This design was run with modified .lib files in place of the original ASAP7 PDK's. Gate delays, capacitances and power were changed (see the excerpt below), so these are not the results of the original ASAP7. The PDK's .lef, .gds and wire RC files are unchanged.

`src/rtl/mem_access_stage.sv`:
```
// MEM-stage data-memory access controller: turns EX/MEM loads/stores into req/ack transactions.
// Optional BUSY timeout with bus-error abort is enabled by defining MEM_STAGE_TIMEOUT_EN.
module mem_access_stage #(
    parameter int unsigned ADDR_WIDTH     = 32,
    parameter int unsigned TIMEOUT_CYCLES = 255
) (
    input  logic                  Clock,
    input  logic                  ResetN,
    input  logic                  MemReadIn,
    input  logic                  MemWriteIn,
    input  logic [1:0]            MemSizeIn,
    input  logic                  MemSignedIn,
    input  logic [ADDR_WIDTH-1:0] ALUResultIn,
    input  logic [31:0]           WriteDataIn,
    output logic                  Stall,
    output logic [31:0]           DataMemoryOut,
    output logic                  MisalignOut,
    output logic                  BusError,
    output logic                  MemReq,
    output logic                  MemWe,
    output logic [ADDR_WIDTH-1:0] MemAddr,
    output logic [31:0]           MemWData,
    output logic [3:0]            MemByteEn,
    input  logic                  MemAck,
    input  logic [31:0]           MemRData
);

    typedef enum logic [1:0] {StIdle, StBusy, StDone} state_e;

    state_e state_q, state_d;

    logic                  access, misaligned, misalign_now, stall, timeout;
    logic [3:0]            byte_en;
    logic [31:0]           wdata_rep, load_data;
    logic [7:0]            ld_byte;
    logic [15:0]           ld_half;

    logic                  req_q, we_q, berr_q, ld_q, sgn_q;
    logic [ADDR_WIDTH-1:0] addr_q;
    logic [31:0]           wdata_q, dout_q;
    logic [3:0]            be_q;
    logic [1:0]            sz_q, lo_q;

    always_comb begin
        access     = MemReadIn | MemWriteIn;
        misaligned = ((MemSizeIn == 2'b01) && ALUResultIn[0]) ||
                     (MemSizeIn[1] && (ALUResultIn[1:0] != 2'b00));
        byte_en    = 4'b1111;
        wdata_rep  = WriteDataIn;
        case (MemSizeIn)
            2'b00: begin
                byte_en   = 4'b0001 << ALUResultIn[1:0];
                wdata_rep = {4{WriteDataIn[7:0]}};
            end
            2'b01: begin
                byte_en   = 4'b0011 << ALUResultIn[1:0];
                wdata_rep = {2{WriteDataIn[15:0]}};
            end
            default: ;
        endcase
    end

    // Lane selection uses the size/offset captured at issue, not the live EX/MEM inputs.
    always_comb begin
        ld_byte   = MemRData[{lo_q, 3'b000} +: 8];
        ld_half   = lo_q[1] ? MemRData[31:16] : MemRData[15:0];
        load_data = MemRData;
        case (sz_q)
            2'b00:   load_data = {{24{sgn_q & ld_byte[7]}}, ld_byte};
            2'b01:   load_data = {{16{sgn_q & ld_half[15]}}, ld_half};
            default: ;
        endcase
    end

`ifdef MEM_STAGE_TIMEOUT_EN
    localparam int unsigned CntW = $clog2(TIMEOUT_CYCLES + 1);

    logic [CntW-1:0] cnt_q, cnt_d;

    always_comb begin
        timeout = (state_q == StBusy) && !MemAck && (cnt_q == CntW'(TIMEOUT_CYCLES - 1));
        cnt_d   = cnt_q;
        if (state_q == StIdle) begin
            cnt_d = '0;
        end else if ((state_q == StBusy) && !MemAck && !timeout) begin
            cnt_d = cnt_q + 1'b1;
        end
    end

    always_ff @(posedge Clock or negedge ResetN) begin
        if (!ResetN) begin
            cnt_q <= '0;
        end else begin
            cnt_q <= cnt_d;
        end
    end
`else
    logic unused_timeout_cfg;
    assign unused_timeout_cfg = ^TIMEOUT_CYCLES;
    assign timeout            = 1'b0;
`endif

    always_comb begin
        state_d = state_q;
        stall   = 1'b0;
        case (state_q)
            StIdle: begin
                if (access && !misaligned) begin
                    stall   = 1'b1;
                    state_d = StBusy;
                end
            end
            StBusy: begin
                stall = 1'b1;
                if (MemAck || timeout) state_d = StDone;
            end
            StDone:  state_d = StIdle;
            default: state_d = StIdle;
        endcase
    end

    always_ff @(posedge Clock or negedge ResetN) begin
        if (!ResetN) begin
            state_q <= StIdle;
            req_q   <= 1'b0;
            we_q    <= 1'b0;
            addr_q  <= '0;
            wdata_q <= '0;
            be_q    <= '0;
            dout_q  <= '0;
            berr_q  <= 1'b0;
            ld_q    <= 1'b0;
            sgn_q   <= 1'b0;
            sz_q    <= '0;
            lo_q    <= '0;
        end else begin
            state_q <= state_d;
            berr_q  <= 1'b0;
            case (state_q)
                StIdle: begin
                    if (access && misaligned) begin
                        dout_q <= '0;
                    end else if (access) begin
                        req_q   <= 1'b1;
                        we_q    <= MemWriteIn;
                        addr_q  <= {ALUResultIn[ADDR_WIDTH-1:2], 2'b00};
                        wdata_q <= wdata_rep;
                        be_q    <= byte_en;
                        ld_q    <= ~MemWriteIn;
                        sgn_q   <= MemSignedIn;
                        sz_q    <= MemSizeIn;
                        lo_q    <= ALUResultIn[1:0];
                    end
                end
                StBusy: begin
                    // Ack on the limit edge wins over the timeout.
                    if (MemAck) begin
                        req_q <= 1'b0;
                        if (ld_q) dout_q <= load_data;
                    end else if (timeout) begin
                        req_q  <= 1'b0;
                        berr_q <= 1'b1;
                        if (ld_q) dout_q <= '0;
                    end
                end
                default: ;
            endcase
        end
    end

    assign misalign_now  = (state_q == StIdle) && access && misaligned;
    assign Stall         = stall & ResetN;
    assign MisalignOut   = misalign_now & ResetN;
    assign DataMemoryOut = misalign_now ? 32'h0 : dout_q;
    assign BusError      = berr_q;
    assign MemReq        = req_q;
    assign MemWe         = we_q;
    assign MemAddr       = addr_q;
    assign MemWData      = wdata_q;
    assign MemByteEn     = be_q;

endmodule

```
`config.mk`:
```
export PLATFORM = asap7
export DESIGN_NAME = mem_access_stage
export DESIGN_NICKNAME = d
export VERILOG_FILES = /design/src/rtl/mem_access_stage.sv
export SDC_FILE = /design/constraint.sdc
export NUM_CORES = 1
export LEC_CHECK = 0
export ABC_AREA = 1
export BC_NLDM_LIB_FILES = /design/modified/asap7sc7p5t_AO_RVT_FF_nldm_211120.lib /design/modified/asap7sc7p5t_INVBUF_RVT_FF_nldm_220122.lib /design/modified/asap7sc7p5t_OA_RVT_FF_nldm_211120.lib /design/modified/asap7sc7p5t_SIMPLE_RVT_FF_nldm_211120.lib /design/modified/asap7sc7p5t_SEQ_RVT_FF_nldm_220123.lib
export BUFFER_PORTS_ARGS = -buffer_cell BUFx4_ASAP7_75t_R
export CORE_MARGIN = 2.5
export CORE_UTILIZATION = 25
export CORNER = BC
export DETAILED_ROUTE_END_ITERATION = 7
export GPL_ROUTABILITY_DRIVEN = 0
export HOLD_SLACK_MARGIN = 5.0
export PLACE_DENSITY_LB_ADDON = 0.1
export SYNTH_ARGS = -nofsm -noshare
export SYNTH_HDL_FRONTEND = slang
export SYNTH_SLANG_ARGS = --single-unit
export TNS_END_PERCENT = 30
```
`constraint.sdc`:
```
# times in ps, capacitances in fF
create_clock -name Clock -period 260 [get_ports Clock]
set_input_delay 39 -clock Clock [delete_from_list [all_inputs] [get_ports Clock]]
set_output_delay 39 -clock Clock [all_outputs]
set_load 1 [all_outputs]
```
`asap7_excerpts/config.mk`:
```
# From asap7/config.mk (excerpt)
# A value set with ?= is a default, which the design's own settings replace.
export DONT_USE_CELLS          = *x1p*_ASAP7* *xp*_ASAP7*
export DONT_USE_CELLS          += SDF* ICG*
export MIN_ROUTING_LAYER       ?= M2
export MIN_CLK_ROUTING_LAYER   ?= M4
export MAX_ROUTING_LAYER       ?= M7
```
`asap7_excerpts/tech.lef`:
```
# From asap7/lef/asap7_tech_1x_201209.lef (excerpt)
LAYER M2
  TYPE ROUTING ;
  DIRECTION HORIZONTAL ;
  WIDTH 0.018 ;
  PITCH 0.045 0.036 ;
END M2
LAYER M3
  TYPE ROUTING ;
  DIRECTION VERTICAL ;
  PITCH 0.036 ;
  WIDTH 0.018 ;
END M3
LAYER M4
  TYPE ROUTING ;
  DIRECTION HORIZONTAL ;
  PITCH 0.048 ;
  WIDTH 0.024 ;
END M4
LAYER M5
  TYPE ROUTING ;
  DIRECTION VERTICAL ;
  PITCH 0.048 ;
  WIDTH 0.024 ;
END M5
LAYER M6
  TYPE ROUTING ;
  DIRECTION HORIZONTAL ;
  PITCH 0.064 ;
  WIDTH 0.032 ;
END M6
LAYER M7
  TYPE ROUTING ;
  DIRECTION VERTICAL ;
  PITCH 0.064 ;
  WIDTH 0.032 ;
  TYPE ROUTING ;
  DIRECTION VERTICAL ;
END M7
# From asap7/lef/asap7sc7p5t_28_R_1x_220121a.lef (excerpt)
SITE asap7sc7p5t
  CLASS CORE ;
  SIZE 0.054 BY 0.270 ;
END asap7sc7p5t
```
`asap7_excerpts/setRC.tcl`:
```
# From asap7/setRC.tcl (excerpt)
# Resistance in kohm and capacitance in fF, per um of wire. Final timing uses extracted values instead.
set_layer_rc -layer M2 -resistance 4.62311E-02 -capacitance 1.84542E-01
set_layer_rc -layer M3 -resistance 3.63251E-02 -capacitance 1.53955E-01
set_layer_rc -layer M4 -resistance 2.03083E-02 -capacitance 1.89434E-01
set_layer_rc -layer M5 -resistance 1.93005E-02 -capacitance 1.71593E-01
set_layer_rc -layer M6 -resistance 1.18619E-02 -capacitance 1.76146E-01
set_layer_rc -layer M7 -resistance 1.25311E-02 -capacitance 1.47030E-01
set_wire_rc -signal -resistance 3.23151E-02 -capacitance 1.73323E-01
set_wire_rc -clock -resistance 5.13971E-02 -capacitance 1.44549E-01
```
`asap7_excerpts/modified/cells.lib`:
```
/* modified .lib (not the original values) */
/* Excerpt of the modified library that the flow read. Cells: for some kinds of gate, the type with
   the most instances after synthesis of the first run. It also covers part of the worst setup path
   after layout of the first run. Delay tables are given for some arcs of that path, cut to the rows
   and columns near its slews and loads. Of an arc's conditions, only those that set its delay on
   the path are kept. Further tables are examples, with their first few index points only. Units and
   nominal conditions, the same in each file, are given once. Other cells, attributes and tables are
   omitted. */
/* /design/modified/asap7sc7p5t_AO_RVT_FF_nldm_211120.lib (modified) */
library (asap7sc7p5t_AO_RVT_FF_nldm_211120) {
  delay_model : table_lookup;
  capacitive_load_unit (1,ff);
  leakage_power_unit : "1pW";
  time_unit : "1ps";
  voltage_unit : "1V";
  input_threshold_pct_fall : 50;
  input_threshold_pct_rise : 50;
  nom_voltage : 0.77;
  output_threshold_pct_fall : 50;
  output_threshold_pct_rise : 50;
  slew_lower_threshold_pct_fall : 10;
  slew_lower_threshold_pct_rise : 10;
  slew_upper_threshold_pct_fall : 90;
  slew_upper_threshold_pct_rise : 90;
  lu_table_template (delay_template_7x7_x1) {
    variable_1 : input_net_transition;
    variable_2 : total_output_net_capacitance;
  }
  cell (AOI21x1_ASAP7_75t_R) {
    area : 0.11664;
    leakage_power () {
      value : 63.8262;
    }
    pin (Y) {
      direction : output;
      function : "(!A1 * !B) + (!A2 * !B)";
      timing () {
        related_pin : "A1";
        timing_sense : negative_unate;
        timing_type : combinational;
        cell_rise (delay_template_7x7_x1) {
          index_1 ("5, 10");
          index_2 ("0.36, 0.72");
          values ( \
            "5.19228, 6.0938", \
            "6.01026, 7.01248" \
          );
        }
      }
    }
    pin (A1) {
      direction : input;
      capacitance : 1.01663;
    }
    pin (A2) {
      direction : input;
      capacitance : 0.893611;
    }
    pin (B) {
      direction : input;
      capacitance : 1.01813;
    }
  }
}
/* /design/modified/asap7sc7p5t_INVBUF_RVT_FF_nldm_220122.lib (modified) */
library (asap7sc7p5t_INVBUF_RVT_FF_nldm_211120) {
  lu_table_template (delay_template_7x7_x1) {
    variable_1 : input_net_transition;
    variable_2 : total_output_net_capacitance;
  }
  cell (BUFx10_ASAP7_75t_R) {
    area : 0.20412;
    pin (Y) {
      direction : output;
      function : "A";
      timing () {
        related_pin : "A";
        timing_sense : positive_unate;
        timing_type : combinational;
        cell_rise (delay_template_7x7_x1) {
          index_1 ("10, 20");
          index_2 ("23.04, 46.08");
          values ( \
            "18.7948, 24.4929", \
            "21.3042, 26.9805" \
          );
        }
      }
    }
    pin (A) {
      direction : input;
      capacitance : 1.17515;
    }
  }
  cell (BUFx2_ASAP7_75t_R) {
    area : 0.0729;
    leakage_power () {
      value : 63.4944;
    }
    pin (Y) {
      direction : output;
      function : "A";
    }
    pin (A) {
      direction : input;
      capacitance : 0.507797;
    }
  }
  cell (INVx1_ASAP7_75t_R) {
    area : 0.04374;
    leakage_power () {
      value : 18.9174;
    }
    pin (Y) {
      direction : output;
      function : "!A";
    }
    pin (A) {
      direction : input;
      capacitance : 0.560647;
    }
  }
  cell (INVx8_ASAP7_75t_R) {
    area : 0.1458;
    pin (Y) {
      direction : output;
      function : "!A";
      timing () {
        related_pin : "A";
        timing_sense : negative_unate;
        timing_type : combinational;
        cell_fall (delay_template_7x7_x1) {
          index_1 ("40, 80, 160, 320");
          index_2 ("5.76, 11.52");
          values ( \
            "8.5697, 12.1491", \
            "10.5842, 15.2862", \
            "12.6971, 18.9239", \
            "14.1422, 22.5798" \
          );
        }
      }
    }
    pin (A) {
      direction : input;
      capacitance : 4.19954;
    }
  }
}
/* /design/modified/asap7sc7p5t_OA_RVT_FF_nldm_211120.lib (modified) */
library (asap7sc7p5t_OA_RVT_FF_nldm_211120) {
  lu_table_template (delay_template_7x7_x1) {
    variable_1 : input_net_transition;
    variable_2 : total_output_net_capacitance;
  }
  power_lut_template (power_template_7x7_x1) {
    variable_1 : input_transition_time;
    variable_2 : total_output_net_capacitance;
  }
  cell (OA21x2_ASAP7_75t_R) {
    area : 0.10206;
    leakage_power () {
      value : 91.1626;
    }
    pin (Y) {
      direction : output;
      function : "(A1 * B) + (A2 * B)";
      internal_power () {
        related_pin : "B";
        when : "(!A1 * A2)";
        rise_power (power_template_7x7_x1) {
          index_1 ("5, 10");
          index_2 ("1.44, 2.88");
          values ( \
            "0.179091, 0.187379", \
            "0.174225, 0.181962" \
          );
        }
      }
    }
    pin (A1) {
      direction : input;
      capacitance : 0.476135;
    }
    pin (A2) {
      direction : input;
      capacitance : 0.499337;
    }
    pin (B) {
      direction : input;
      capacitance : 0.489967;
    }
  }
  cell (OAI21x1_ASAP7_75t_R) {
    area : 0.11664;
    pin (Y) {
      direction : output;
      function : "(!A1 * !A2) + (!B)";
      timing () {
        related_pin : "B";
        timing_sense : negative_unate;
        timing_type : combinational;
        when : "(!A1 * A2)";
        cell_rise (delay_template_7x7_x1) {
          index_1 ("5, 10, 20");
          index_2 ("1.44, 2.88");
          values ( \
            "3.77002, 5.14966", \
            "4.8127, 6.28453", \
            "6.31526, 8.23827" \
          );
        }
      }
    }
    pin (A1) {
      direction : input;
      capacitance : 0.954192;
    }
    pin (A2) {
      direction : input;
      capacitance : 0.830768;
    }
    pin (B) {
      direction : input;
      capacitance : 1.06175;
    }
  }
}
/* /design/modified/asap7sc7p5t_SIMPLE_RVT_FF_nldm_211120.lib (modified) */
library (asap7sc7p5t_SIMPLE_RVT_FF_nldm_250407) {
  lu_table_template (delay_template_7x7) {
    variable_1 : input_net_transition;
    variable_2 : total_output_net_capacitance;
  }
  power_lut_template (power_template_7x7) {
    variable_1 : input_transition_time;
    variable_2 : total_output_net_capacitance;
  }
  cell (AND2x2_ASAP7_75t_R) {
    area : 0.08748;
    cell_leakage_power : 59.4032;
    leakage_power () {
      value : 59.4032;
    }
    pin (Y) {
      direction : output;
      function : "(A * B)";
      timing () {
        related_pin : "A";
        timing_sense : positive_unate;
        timing_type : combinational;
        cell_rise (delay_template_7x7) {
          index_1 ("5, 10");
          index_2 ("1.44, 2.88, 5.76");
          values ( \
            "9.67547, 11.3322, 14.1901", \
            "10.3213, 11.9764, 14.8305" \
          );
        }
      }
    }
    pin (A) {
      direction : input;
      capacitance : 0.593803;
    }
    pin (B) {
      direction : input;
      capacitance : 0.605862;
    }
  }
  cell (NAND2x1_ASAP7_75t_R) {
    area : 0.08748;
    cell_leakage_power : 63.5298;
    leakage_power () {
      value : 63.5298;
    }
    pin (Y) {
      direction : output;
      function : "(!A) + (!B)";
      timing () {
        related_pin : "A";
        timing_sense : negative_unate;
        timing_type : combinational;
        cell_rise (delay_template_7x7) {
          index_1 ("10, 20, 40, 80");
          index_2 ("1.44, 2.88, 5.76");
          values ( \
            "11.9786, 16.0931, 24.1508", \
            "15.4254, 19.7022, 27.7745", \
            "20.5512, 26.1237, 35.1645", \
            "28.0006, 35.34, 47.1621" \
          );
        }
      }
      internal_power () {
        related_pin : "B";
        rise_power (power_template_7x7) {
          index_1 ("5, 10, 20");
          index_2 ("0.72, 1.44");
          values ( \
            "0.32633, 0.356784", \
            "0.297632, 0.324054", \
            "0.287487, 0.303293" \
          );
        }
      }
    }
    pin (A) {
      direction : input;
      capacitance : 0.852394;
    }
    pin (B) {
      direction : input;
      capacitance : 0.853634;
    }
  }
  cell (NOR2x1_ASAP7_75t_R) {
    area : 0.08748;
    cell_leakage_power : 34.4047;
    leakage_power () {
      value : 34.4047;
    }
    pin (Y) {
      direction : output;
      function : "(!A * !B)";
      timing () {
        related_pin : "B";
        timing_sense : negative_unate;
        timing_type : combinational;
        cell_rise (delay_template_7x7) {
          index_1 ("20, 40");
          index_2 ("0.72, 1.44, 2.88");
          values ( \
            "7.93331, 10.3552, 14.2405", \
            "9.99404, 13.142, 18.2153" \
          );
        }
      }
    }
    pin (A) {
      direction : input;
      capacitance : 1.12212;
    }
    pin (B) {
      direction : input;
      capacitance : 1.13732;
    }
  }
  cell (TIEHIx1_ASAP7_75t_R) {
    area : 0.04374;
    cell_leakage_power : 0.56215;
    leakage_power () {
      value : 0.56215;
    }
    pin (H) {
      direction : output;
      function : "1";
    }
  }
}
/* /design/modified/asap7sc7p5t_SEQ_RVT_FF_nldm_220123.lib (modified) */
library (asap7sc7p5t_SEQ_RVT_FF_nldm_220123) {
  lu_table_template (delay_template_7x7) {
    variable_1 : input_net_transition;
    variable_2 : total_output_net_capacitance;
  }
  power_lut_template (passive_power_template_7x1) {
    variable_1 : input_transition_time;
  }
  cell (DFFASRHQNx1_ASAP7_75t_R) {
    area : 0.37908;
    leakage_power () {
      value : 110.589;
    }
    pin (QN) {
      direction : output;
      function : "IQN";
      timing () {
        related_pin : "CLK";
        timing_sense : non_unate;
        timing_type : rising_edge;
        cell_fall (delay_template_7x7) {
          index_1 ("5, 10, 20, 40");
          index_2 ("2.88, 5.76");
          values ( \
            "41.6134, 50.187", \
            "42.9821, 51.5532", \
            "45.4782, 54.0497", \
            "49.1607, 57.7391" \
          );
        }
      }
    }
    pin (CLK) {
      direction : input;
      capacitance : 0.357238;
      internal_power () {
        when : "(!D * !RESETN * !SETN * !QN)";
        rise_power (passive_power_template_7x1) {
          index_1 ("5, 10");
          values ( \
            "0.431505, 0.425261" \
          );
        }
      }
    }
    pin (D) {
      direction : input;
      capacitance : 0.442635;
    }
    pin (RESETN) {
      direction : input;
      capacitance : 0.570065;
    }
    pin (SETN) {
      direction : input;
      capacitance : 0.826767;
    }
    ff (IQN,IQNN) {
      clear : "!SETN";
      clocked_on : "CLK";
      next_state : "!D";
      preset : "!RESETN";
    }
  }
}
```
# results with the modified .lib
Yosys cells after proc, flatten, opt, wreduce, memory -nomap -nowiden
Cells that the tools add are included.
Widths: inputs -> output; s select.
- add/sub/neg operators: 0
- multiply operators: 0
- div/mod/pow operators: 0
- magnitude comparators: 0
- equal/unequal tests: 9
- shift-type cells: 3
- mux-type cells: 18
- bitwise operators: 7
- reduce and logical (&&, ||, !) cells: 17
- operators with widths (cell ; number):
    $pmux 32 s2 ; 3
    $mux 32 ; 4
    $shiftx 32x6->8 ; 1
    $mux 16 ; 1
    $ne 2x2->1 const B ; 6
    $pmux 4 s2 ; 1
    $reduce_and 4->1 ; 2
    $eq 2x1->1 const B ; 3
    $logic_and 1x1->1 ; 6
    $logic_not 2->1 ; 3
    $and 1x1->1 ; 4
    $mux 1 ; 4
    $mux 2 ; 2
    $pmux 1 s2 ; 2
    $pmux 2 s2 ; 1
    $reduce_bool 2->1 ; 2
    $shl 1x2->4 const A ; 1
    $shl 2x2->4 const A ; 1
    $reduce_and 3->1 ; 1
    $not 1->1 ; 2
    $reduce_and 2->1 ; 1
    $logic_not 1->1 ; 1
    $logic_or 1x1->1 ; 1
    $or 1x1->1 ; 1
- bits in registers: 108
- bits in latches: 0
- RAM bits: 0
- bits in read-only memories: 0
- bits of input ports: 104
- output and inout port bits: 105
- word-level logic and storage cells: 65
- memories kept: 0

Longest topological paths before layout
Gate-level depths: netlist of the first run.
- depth after elaboration: 8
- gate-level depth with buffers: 8
- depth with buffers taken out: 6

Least setup slack after synthesis of the first run
Ideal clock, no wire load.
- path kind: in2out
- from: input MemSizeIn[1]
- to: output DataMemoryOut[21]
- arrival time: 123.6 ps
- required time: 221.0 ps
- setup slack: 97.4 ps
- stages on the path: 7
- cells stage by stage: BUFx4f INVx2 AND3x1 OAI21x1 BUFx6f BUFx3 AND2x2
- cells in the longest elaborated chain, start to end: 5
- ends and longest elaborated chain (item ; RTL line ; source):
    start, declared ; 11 ; input logic [1:0] MemSizeIn,
    $eq 2x1->1 ; 46 ; misaligned = ((MemSizeIn == 2'b01) && ALUResultIn[0]) ||
    $logic_and 1x1->1 ; 46 ;
    $logic_or 1x1->1 * ; 46 ;
    $logic_and 1x1->1 * ; 171 ; assign misalign_now = (state_q == StIdle) && access && misaligned;
    $mux 32 * ; 174 ; assign DataMemoryOut = misalign_now ? 32'h0 : dout_q;
    end, declared ; 16 ; output logic [31:0] DataMemoryOut,
Every way passes the cells marked *; elsewhere a longest branch is shown, timed or not.

Worst setup path after layout of the first run
- from: register state_q[1]
- to: output DataMemoryOut[7]
- cells in the longest elaborated chain, start to end: 4
- ends and longest elaborated chain (item ; RTL line ; source):
    start, declared ; 30 ; state_e state_q, state_d;
    start signal, assigned ; 124 ; state_q <= StIdle;
    start signal, assigned ; 137 ; state_q <= state_d;
    $logic_not 2->1 ; 171 ;
    $logic_and 1x1->1 (2 in a row) ; 171 ;
    $mux 32 ; 174 ;
No other way between the ends.

The excerpt's cells in the synthesized netlist of the first run
- cells by type (library cell ; number ; total area (um^2)):
    INVx1 ; 138 ; 6.036
    NAND2x1 ; 111 ; 9.710
    DFFASRHQNx1 ; 108 ; 40.941
    OA21x2 ; 70 ; 7.144
    OAI21x1 ; 66 ; 7.698
    AOI21x1 ; 60 ; 6.998
    AND2x2 ; 37 ; 3.237
    NOR2x1 ; 31 ; 2.712
    BUFx2 ; 22 ; 1.604
    TIEHIx1 ; 1 ; 0.044
    other types (15) ; 75 ; 8.077
    total ; 719 ; 94.201

Cell delays on the worst setup path of the routed design of the first run
Loads are pin plus wire capacitance. Wire resistance can move a delay away from a plain table lookup.
- path kind: reg2out
- launch clock arrival: 39.2 ps
- arcs (library cell ; pins ; edges ; wire delay to the input (ps) ; input slew (ps) ; load capacitance (fF) ; cell delay (ps)):
    DFFASRHQNx1 ; CLK to QN ; rise to fall ; 0.0 ; 15.0 ; 3.77 ; 46.7
    NAND2x1 ; A to Y ; fall to rise ; 0.4 ; 28.8 ; 1.83 ; 18.9
    NOR2x1 ; A to Y ; rise to fall ; 0.1 ; 21.4 ; 1.97 ; 12.8
    OAI21x1 ; B to Y ; fall to rise ; 0.2 ; 14.7 ; 2.64 ; 6.8
    BUFx10 ; A to Y ; rise to rise ; 0.3 ; 14.7 ; 37.96 ; 16.2
    INVx8 ; A to Y ; rise to fall ; 30.2 ; 95.5 ; 10.50 ; 14.7
    NOR2x1 ; B to Y ; fall to rise ; 0.9 ; 23.4 ; 0.65 ; 8.0
    BUFx4 ; A to Y ; rise to rise ; 0.0 ; 10.2 ; 2.31 ; 15.7
- arrival time: 211.9 ps
- required time: 221.0 ps
- setup slack: 9.1 ps

# results with the modified .lib
==> results, run 1 <==
- The final-layout worst hold slack is just under 10 ps.
- IR analysis of the VDD net gives a maximum drop of about 3.9 mV.
- The first global-routing pass estimated 4040 um of wire.
- The class of the tightest hold or removal check is in -> reg.
- The Yosys warning count is 1.
- The filler cell count in the final layout is ~1900.
- The required time at the endpoint of the critical path is 221 ps.
- The worst setup margin is just over 9 ps.
- At the pin with the least slew margin, the transition time is 110 ps.
- The area of all placed cells without fillers is about 120 um^2.
- The clock insertion delay at the later pin of the skew report is around 40 ps.
- The number of distinct library cells after synthesis is 25.
- The clock sink count is around 110.
- The via count of the first global-routing pass was approximately 6500.
- The delay of the slowest cell on the worst path is 47 ps.
- The total number of nets in the final design is around 1100.
- The HPWL reported at the end of detailed placement is roughly 2200 um.
- The critical path goes through NAND2x1, NOR2x1, OAI21x1, BUFx10, INVx8, NOR2x1, BUFx4.
- No sink is reached through more buffers than the 2 on the longest clock path.
- The M3 wirelength from detailed routing is 1130 um.
- The analysis attributes to cell leakage a power of 45.7 nW.
- The pre-antenna-repair detailed-routing pass consisted of 3 iterations.
- The xor and xnor fraction of the mapped netlist area is 0.
- Measured against its own limit, the worst slew margin works out to 0.657.
- Of the total synthesized cell area, the portion taken by AND, OR, NAND and NOR gates is 0.189.
- In this run the cell area of the synthesized design comes to 94.2 um^2.
- The cell area after placement is between 100 and 150 um^2.
- The critical path depth is 7.
- The flip-flop and latch count after synthesis is 108.
- The final-report hold violation count is 0.
- about 210 I/O pins were placed.
- The max-slew violation count is 0.
- The floorplan step defined a die boundary enclosing 596 um^2.
- The critical path is of the reg -> out type.
- The endpoint of the worst register-to-register path is MemAddr[27].
- The count of input and output buffers is roughly 200.
- A synthesized cell averages 0.131 um^2.
- After clock tree synthesis, the clock-pin slew on the worst setup and hold paths is around 16 ps.
- The number of buffers and inverters on the critical path is 3.
- The row count is 71.
- The combinational family with the most area after synthesis is compound AO/OA/AOI/OAI gates.
- After layout, the design draws a total of between 3 and 4 mW.
- The die is 24.4 um wide.
- The detailed-route DRC error count is 0.
- The count of mapped cells out of synthesis is roughly 700.
- The library cells used most frequently in the layout, excluding fill and tap cells, are BUFx4_ASAP7_75t_R, INVx1_ASAP7_75t_R, NAND2x1_ASAP7_75t_R, DFFASRHQNx1_ASAP7_75t_R, TIEHIx1_ASAP7_75t_R.
- In this design, the largest share of critical-path delay is due to flip-flops.
- The total grt overflow is 0.
- The run finished with clean final reports.
- STA classifies the critical path startpoint as a flip-flop.
- The vertical extent of the die is 24.4 um.
- The depth of the most critical reg-to-reg path is 8.
- The layout overhead on the synthesized area is 31.6%.
- The pin count of the biggest net entering global routing is a little over 60.
- The vias after detailed routing is 6844.
- The area occupied by registers is 40.9 um^2.
- The launching element of the worst setup path is state_q[1].
- Of the total synthesized cell area, the portion taken by full adders, half adders and majority gates is 0.
- The cell with the largest stage delay on the worst path is DFFASRHQNx1_ASAP7_75t_R.
- The wire length after detailed routing is 2760 um.
- The clock arrives with 2.51 ps of skew.
- The number of buffers created by CTS is 9.
- The complex-gate fraction of the synthesized area is 0.265.
- The sort of element at the end of the critical path is an output port.
- Prior to clock tree synthesis, the placed netlist has a worst setup slack of between 40 and 50 ps.
- The average via count per standard cell is ~5.8.
- Setup slack on the worst reg-to-reg path comes out at ~78 ps.
- The proportion of synthesized chip area in sequential cells is 0.435.
- The power density of the placed cells is around 27000 nW/um^2.
- Setup repair after global routing left no endpoint under its margin.
- The clock period minus worst slack is between 200 and 300 ps.
- The post-route setup TNS is 0 ps.
- The starting utilization of the core area is 0.254.
- In this run the critical register-to-register path is launched from state_q[1].
- Setup violations remaining at the end of the flow were counted as 0.
- The worst setup path endpoint is DataMemoryOut[7].
- Based on the critical path, the design can be clocked at up to roughly 4.0 GHz.
- The area of the multi-input gates is between 40 and 50 um^2.
- The arrival time of data at the critical path endpoint is approximately 210 ps.
- The portion of the clock cycle consumed by the worst path in the final layout is 0.965.
- The CTS H-tree depth is 3.
- The commonest non-fill, non-tap cell in the layout is BUFx4_ASAP7_75t_R.
- After detailed routing, the average wire length per cell comes to between 2 and 2.5 um.
- The aggregate global-route resource usage is 0.0563.
- Of the cells placed in the final design, the portion with a size suffix greater than 1 is 0.356.
- The detailed router put a total of 1050 um of wire on M2.
- Detailed routing placed a total of about 330 um of wire on M4.
- The cell that appears most often on the critical path is NOR2x1_ASAP7_75t_R.
- 0 antenna diodes ended up in the layout.
- The TritonCTS clock tree is built.
- Along the worst path, the maximum fanout reaches 40.
- The tree is rooted in a BUFx4_ASAP7_75t_R.
- In this run the remaining antenna-violating nets after routing total 0.
- The count of max-cap constraint violations is 0.
- The standard cell core area is between 300 and 400 um^2.
- The worst hold path was traced through 3 stages.
- The first routing iteration left between 60 and 70 violations.
cells in the mapped netlist, drive strengths merged:
cell type	count	share of area
OA21	70	0.076
NOR2	32	0.030
AND4	1	0.0011
NAND2	111	0.10
TIELO	1	0.00046
OA211	5	0.0062
AO21	8	0.0074
OAI22	8	0.012
DFFASRHQN	108	0.43
TIEHI	1	0.00046
AOI211	3	0.0056
OAI21	66	0.082
BUF	45	0.043
AO22	1	0.0015
INV	143	0.067
AND3	18	0.017
NAND3	1	0.0031
AND2	37	0.034
AOI21	60	0.074
metal layers:
metal | vias to the layer above | share of wire | global-route usage
M1 | 2731 | - | -
M2 | 3666 | 0.38 | 0.112
M3 | 318 | 0.41 | 0.0970
M4 | 127 | 0.12 | 0.0407
M5 | 2 | 0.090 | 0.0303
M6 | 0 | 0 | 0
M7 | - | 0 | 0
timing repair:
item	CTS	global route
setup buffers	0	5
gates resized for setup	0	6
hold endpoints to repair	2	9
hold buffers	2	9
endpoints found under the setup margin	0	8
cell families (layout without fill, tap and decap cells):
logic type / Yosys count / count (layout)
other cells: 2 / 111
compound gates: 221 / 221
simple gates: 200 / 200
flops: 108 / 108
buf+inv: 188 / 389
area by class of cell:
class,instances,share of cell area
Tap cell,142,0.0334
Tie cell,111,0.0392
Multi-Input combinational cell,421,0.345
Inverter,143,0.0520
Clock buffer,10,0.00835
Timing Repair Buffer,234,0.191
Clock inverter,2,0.00118
Sequential cell,108,0.330
state kept, by name (all words and copies together), names as in the netlist, 2 cells and up:
register / cells
MemAddr: 30
MemByteEn: 4
MemWData: 32
dout_q: 32
lo_q: 2
state_q: 2
sz_q: 2
where the power goes:
group          internal, mW  switching [mW]  total (mW)
combinational         0.872           0.777        1.65
clock                0.0913           0.164       0.255
sequential             1.28           0.137        1.42
total                  2.24            1.08        3.32
through the flow:
stage / util / instances
2_1_floorplan: - / 828
3_5_place_dp: 0.328 / 1143
6_report: 0.335 / 1171
5_1_grt: 0.335 / 1171
3_3_place_gp: 0.328 / 1143
4_1_cts: 0.331 / 1157
worst reg2reg max path, stage by stage (launching register included):
cell	delay, ps
DFFASRHQNx1_ASAP7_75t_R	46
NAND2x1_ASAP7_75t_R	13
NOR2x1_ASAP7_75t_R	11
BUFx3_ASAP7_75t_R	12
BUFx3_ASAP7_75t_R	10
OAI21x1_ASAP7_75t_R	21
BUFx6f_ASAP7_75t_R	27
NAND2x1_ASAP7_75t_R	20
OA21x2_ASAP7_75t_R	11
how the worst min path moves through the flow:
| stage | slack [ps] | start | endpoint |
|---|---|---|---|
| floorplan | 24 | ResetN | MemAddr[10] |
| global placement | 31 | MemReq | MemReq |
| detailed placement | 31 | MemReq | MemReq |
| CTS | 6 | ALUResultIn[27] | MemAddr[27] |
| global route | 5 | ALUResultIn[9] | MemAddr[9] |
| finish | 10 | WriteDataIn[4] | MemWData[4] |
No activity file was read; power rests on OpenSTA's default activity.
==> inputs of run 2 (changes only) <==
- CTS_BUF_LIST: unset -> BUFx16f_ASAP7_75t_R
# results with the modified .lib
==> results, run 2 (synthesized netlist as in run 1, its figures left out) <==
- Status: completed (unchanged).
- The worst setup path endpoint is DataMemoryOut[7] (unchanged).
- The critical path depth is 7 (unchanged).
- The vertical extent of the die came to 24.4 um (unchanged).
- The wire length after detailed routing was 2740 um (was 2760 um).
- The arrival time of data at the critical path endpoint was 213 ps (was 212 ps).
- The internal reg-to-reg setup slack was 82 ps (was 78 ps).
- The achievable frequency is 3.97 GHz (was 3.98 GHz).
- The count of input and output buffers is 205 (unchanged).
- The pin count of the biggest net entering global routing was 61 (unchanged).
- The sequential power share is 0.403 (was 0.427).
- The starting utilization of the core area came to 0.254 (unchanged).
- The critical path's top delay family is buffers and inverters (was flip-flops).
- The row count is 71 (unchanged).
- The layout overhead on the synthesized area is 32.2% (was 31.6%).
- The startpoint class of the critical path is a flip-flop (unchanged).
- The class of the tightest hold or removal check is in -> reg (unchanged).
- The count of max-cap constraint violations is 0 (unchanged).
- The clock period minus worst slack is 252 ps (was 251 ps).
- The net load switching power is 1.11 mW (was 1.08 mW).
- The endpoint of the worst register-to-register path is dout_q[24] (was MemAddr[27]).
- The max-slew violation count was 0 (unchanged).
- The total grt overflow is 0 (unchanged).
- The average via count per standard cell is 5.88 (was 5.84).
- The number of buffers and inverters on the critical path is 3 (unchanged).
- The via count of the first global-routing pass was 6537 (was 6521).
- The critical path start-end classification was reg -> out (unchanged).
- The switching part of the total is 0.312 (was 0.324).
- The total number of nets in the final design is 1116 (was 1132).
- The leakage power figure came to 46.5 nW (was 45.7 nW).
- The power density of the placed cells came to 28500 nW/um^2 (was 26800 nW/um^2).
- The maximum clock skew at final layout is 2.80 ps (was 2.51 ps).
- The master cell of the clock root buffer is BUFx16f_ASAP7_75t_R (was BUFx4_ASAP7_75t_R).
- The launching element of the worst setup path is state_q[1] (unchanged).
- The worst-path maximum fanout is 40 (unchanged).
- The cell with the largest stage delay on the worst path is DFFASRHQNx1_ASAP7_75t_R (unchanged).
- The count of boundary I/O pins is 209 (unchanged).
- The portion of the clock cycle consumed by the worst path in the final layout came to 0.969 (was 0.965).
- The commonest non-fill, non-tap cell in the layout was BUFx4_ASAP7_75t_R (unchanged).
- The HPWL reported at the end of detailed placement is 2210 um (unchanged).
- The TritonCTS clock tree is built (unchanged).
- The vias after detailed routing was 6789 (was 6844).
- Most frequent cells in the layout: BUFx4_ASAP7_75t_R, INVx1_ASAP7_75t_R, NAND2x1_ASAP7_75t_R, DFFASRHQNx1_ASAP7_75t_R, TIEHIx1_ASAP7_75t_R (unchanged).
- The maximum resistive drop on vdd is 6.32 mV (was 3.89 mV).
- The total iterations of the first detailed-routing run came to 3 (unchanged).
- The fraction of layout cells with a size suffix above 1 is 0.345 (was 0.356).
- The remaining antenna violation count after routing is 0 (unchanged).
- The clock-pin slew of the registers on the worst-case setup and hold paths was 7 ps (was 16 ps).
- The final-report hold violation count is 0 (unchanged).
- The average wire length per cell after detail routing is 2.38 um (was 2.35 um).
- The depth of the most critical reg-to-reg path is 7 (was 8).
- The clock share of power came to 0.137 (was 0.077).
- The clock insertion delay at the later pin of the skew report came to 32 ps (was 40 ps).
- The required time at the endpoint of the critical path is 221 ps (about the same).
- The post-route setup TNS is 0 ps (unchanged).
- The startpoint of the lowest-slack register-to-register path is state_q[1] (unchanged).
- The CTS H-tree depth is 3 (unchanged).
- The number of post-CTS setup repair buffers came to 0 (unchanged).
- The wire length of the first global-routing pass was 4040 um (about the same).
- The number of design-rule violations left by the first detailed-router iteration came to 43 (was 61).
- The library cell appearing most often on the critical path is NOR2x1_ASAP7_75t_R (unchanged).
- Unrepaired setup endpoints after global routing: no (unchanged).
- The worst-case setup slack after placement is 42.6 ps (unchanged).
- The delay of the slowest cell on the worst path was 46 ps (was 47 ps).
- The number of buffers created by CTS is 9 (unchanged).
- The standard cell core area is 371 um^2 (unchanged).
- The pin slew with the least headroom to its limit came to 108 ps (was 110 ps).
- The width of the die was 24.4 um (unchanged).
- The aggregate global-route resource usage was 0.0562 (was 0.0563).
- The detailed-route DRC error count is 0 (unchanged).
- The total power draw is 3.55 mW (was 3.32 mW).
- The total of endpoints with negative setup slack in the final report is 0 (unchanged).
- The clock sink count is 108 (unchanged).
- The logic gate share of total power is 0.460 (was 0.496).
- The worst setup margin is 8.02 ps (was 9.05 ps).
- The internal power is 2.44 mW (was 2.24 mW).
- The area of the die is 596 um^2 (unchanged).
- The diode insertion count for antenna repair came to 0 (unchanged).
- Cell-by-cell listing of the critical path: NAND2x1, NOR2x1, OAI21x1, BUFx6f, INVx4, NOR2x1, BUFx4 (was NAND2x1, NOR2x1, OAI21x1, BUFx10, INVx8, NOR2x1, BUFx4).
- The sort of element at the end of the critical path is an output port (unchanged).
- The number of buffers on the longest clock path is 2 (unchanged).
- The worst slew slack as a fraction of its limit came to 0.662 (was 0.657).
==> run 2: changes by cell type in the layout (fill, tap and decap cells not counted), sizes merged <==
cell / before / now
BUF: 244 / 227
INV: 145 / 146
==> run 2: per-layer routing <==
layer / wire (um) / track usage / vias to the layer above
M6: 0 / 0 / 0
M5: 251 / 0.0300 / 2
M4: 343 / 0.0411 / 126
M2: 1040 / 0.112 / 3642
M1: - / - / 2699
M7: 0 / 0 / -
M3: 1110 / 0.0971 / 320
==> run 2: area by class of cell <==
| cell class | count | area (um^2) |
|---|---|---|
| well taps | 142 | 4.14 |
| clock inverters | 3 | 0.190 |
| tie cells | 111 | 4.86 |
| repair buffers | 218 | 22.4 |
| clock buffers | 9 | 2.89 |
| fillers | 1902 | 246 |
| flip-flops and latches | 108 | 40.9 |
| inverters | 143 | 6.39 |
| multi-input cells | 421 | 42.7 |
==> run 2: repair_timing <==
action | CTS | global route
resized for setup | 0 | 2
endpoints found under the setup margin | 0 | 8
hold buffers | 0 | 0
==> run 2: per-stage QoR <==
step	hold slack (ps)	std cells	utilization	cell area, um^2
finish	15.9	1155	0.336	125
global route	13.3	1155	0.336	125
CTS	12.1	1155	0.336	125
global placement	30.6	1143	0.328	121
floorplan	24.0	828	-	99.0
detailed placement	31.0	1143	0.328	121
==> run 2: worst reg2reg max path: stages (launching register included) <==
cell and delay [ps]:
DFFASRHQNx1_ASAP7_75t_R 47, NAND2x1_ASAP7_75t_R 18, NOR2x1_ASAP7_75t_R 16, OAI21x1_ASAP7_75t_R 8, BUFx6f_ASAP7_75t_R 15, BUFx3_ASAP7_75t_R 42
AOI21x1_ASAP7_75t_R 11, AOI21x1_ASAP7_75t_R 9
==> run 2: how the worst min path moves through the flow <==
stage,start,endpoint,slack (ps),cells past startpoint
after floorplan,ResetN,MemAddr[10],24,0
after global placement,MemReq,MemReq,31,1
after detailed placement,MemReq,MemReq,31,1
after CTS,MemAck,state_q[0],12,2
after global routing,MemAck,state_q[0],13,2
final,MemWriteIn,ld_q,16,2
==> run 2: power groups by stage <==
stage          registers, mW  clock network (mW)  logic (mW)
2_1_floorplan           1.41                   0        1.10
3_3_place_gp            1.44                   0        1.67
3_5_place_dp            1.44                   0        1.67
4_1_cts                 1.43               0.502        1.68
5_1_grt                 1.44               0.517        1.76
6_report                1.43               0.488        1.63
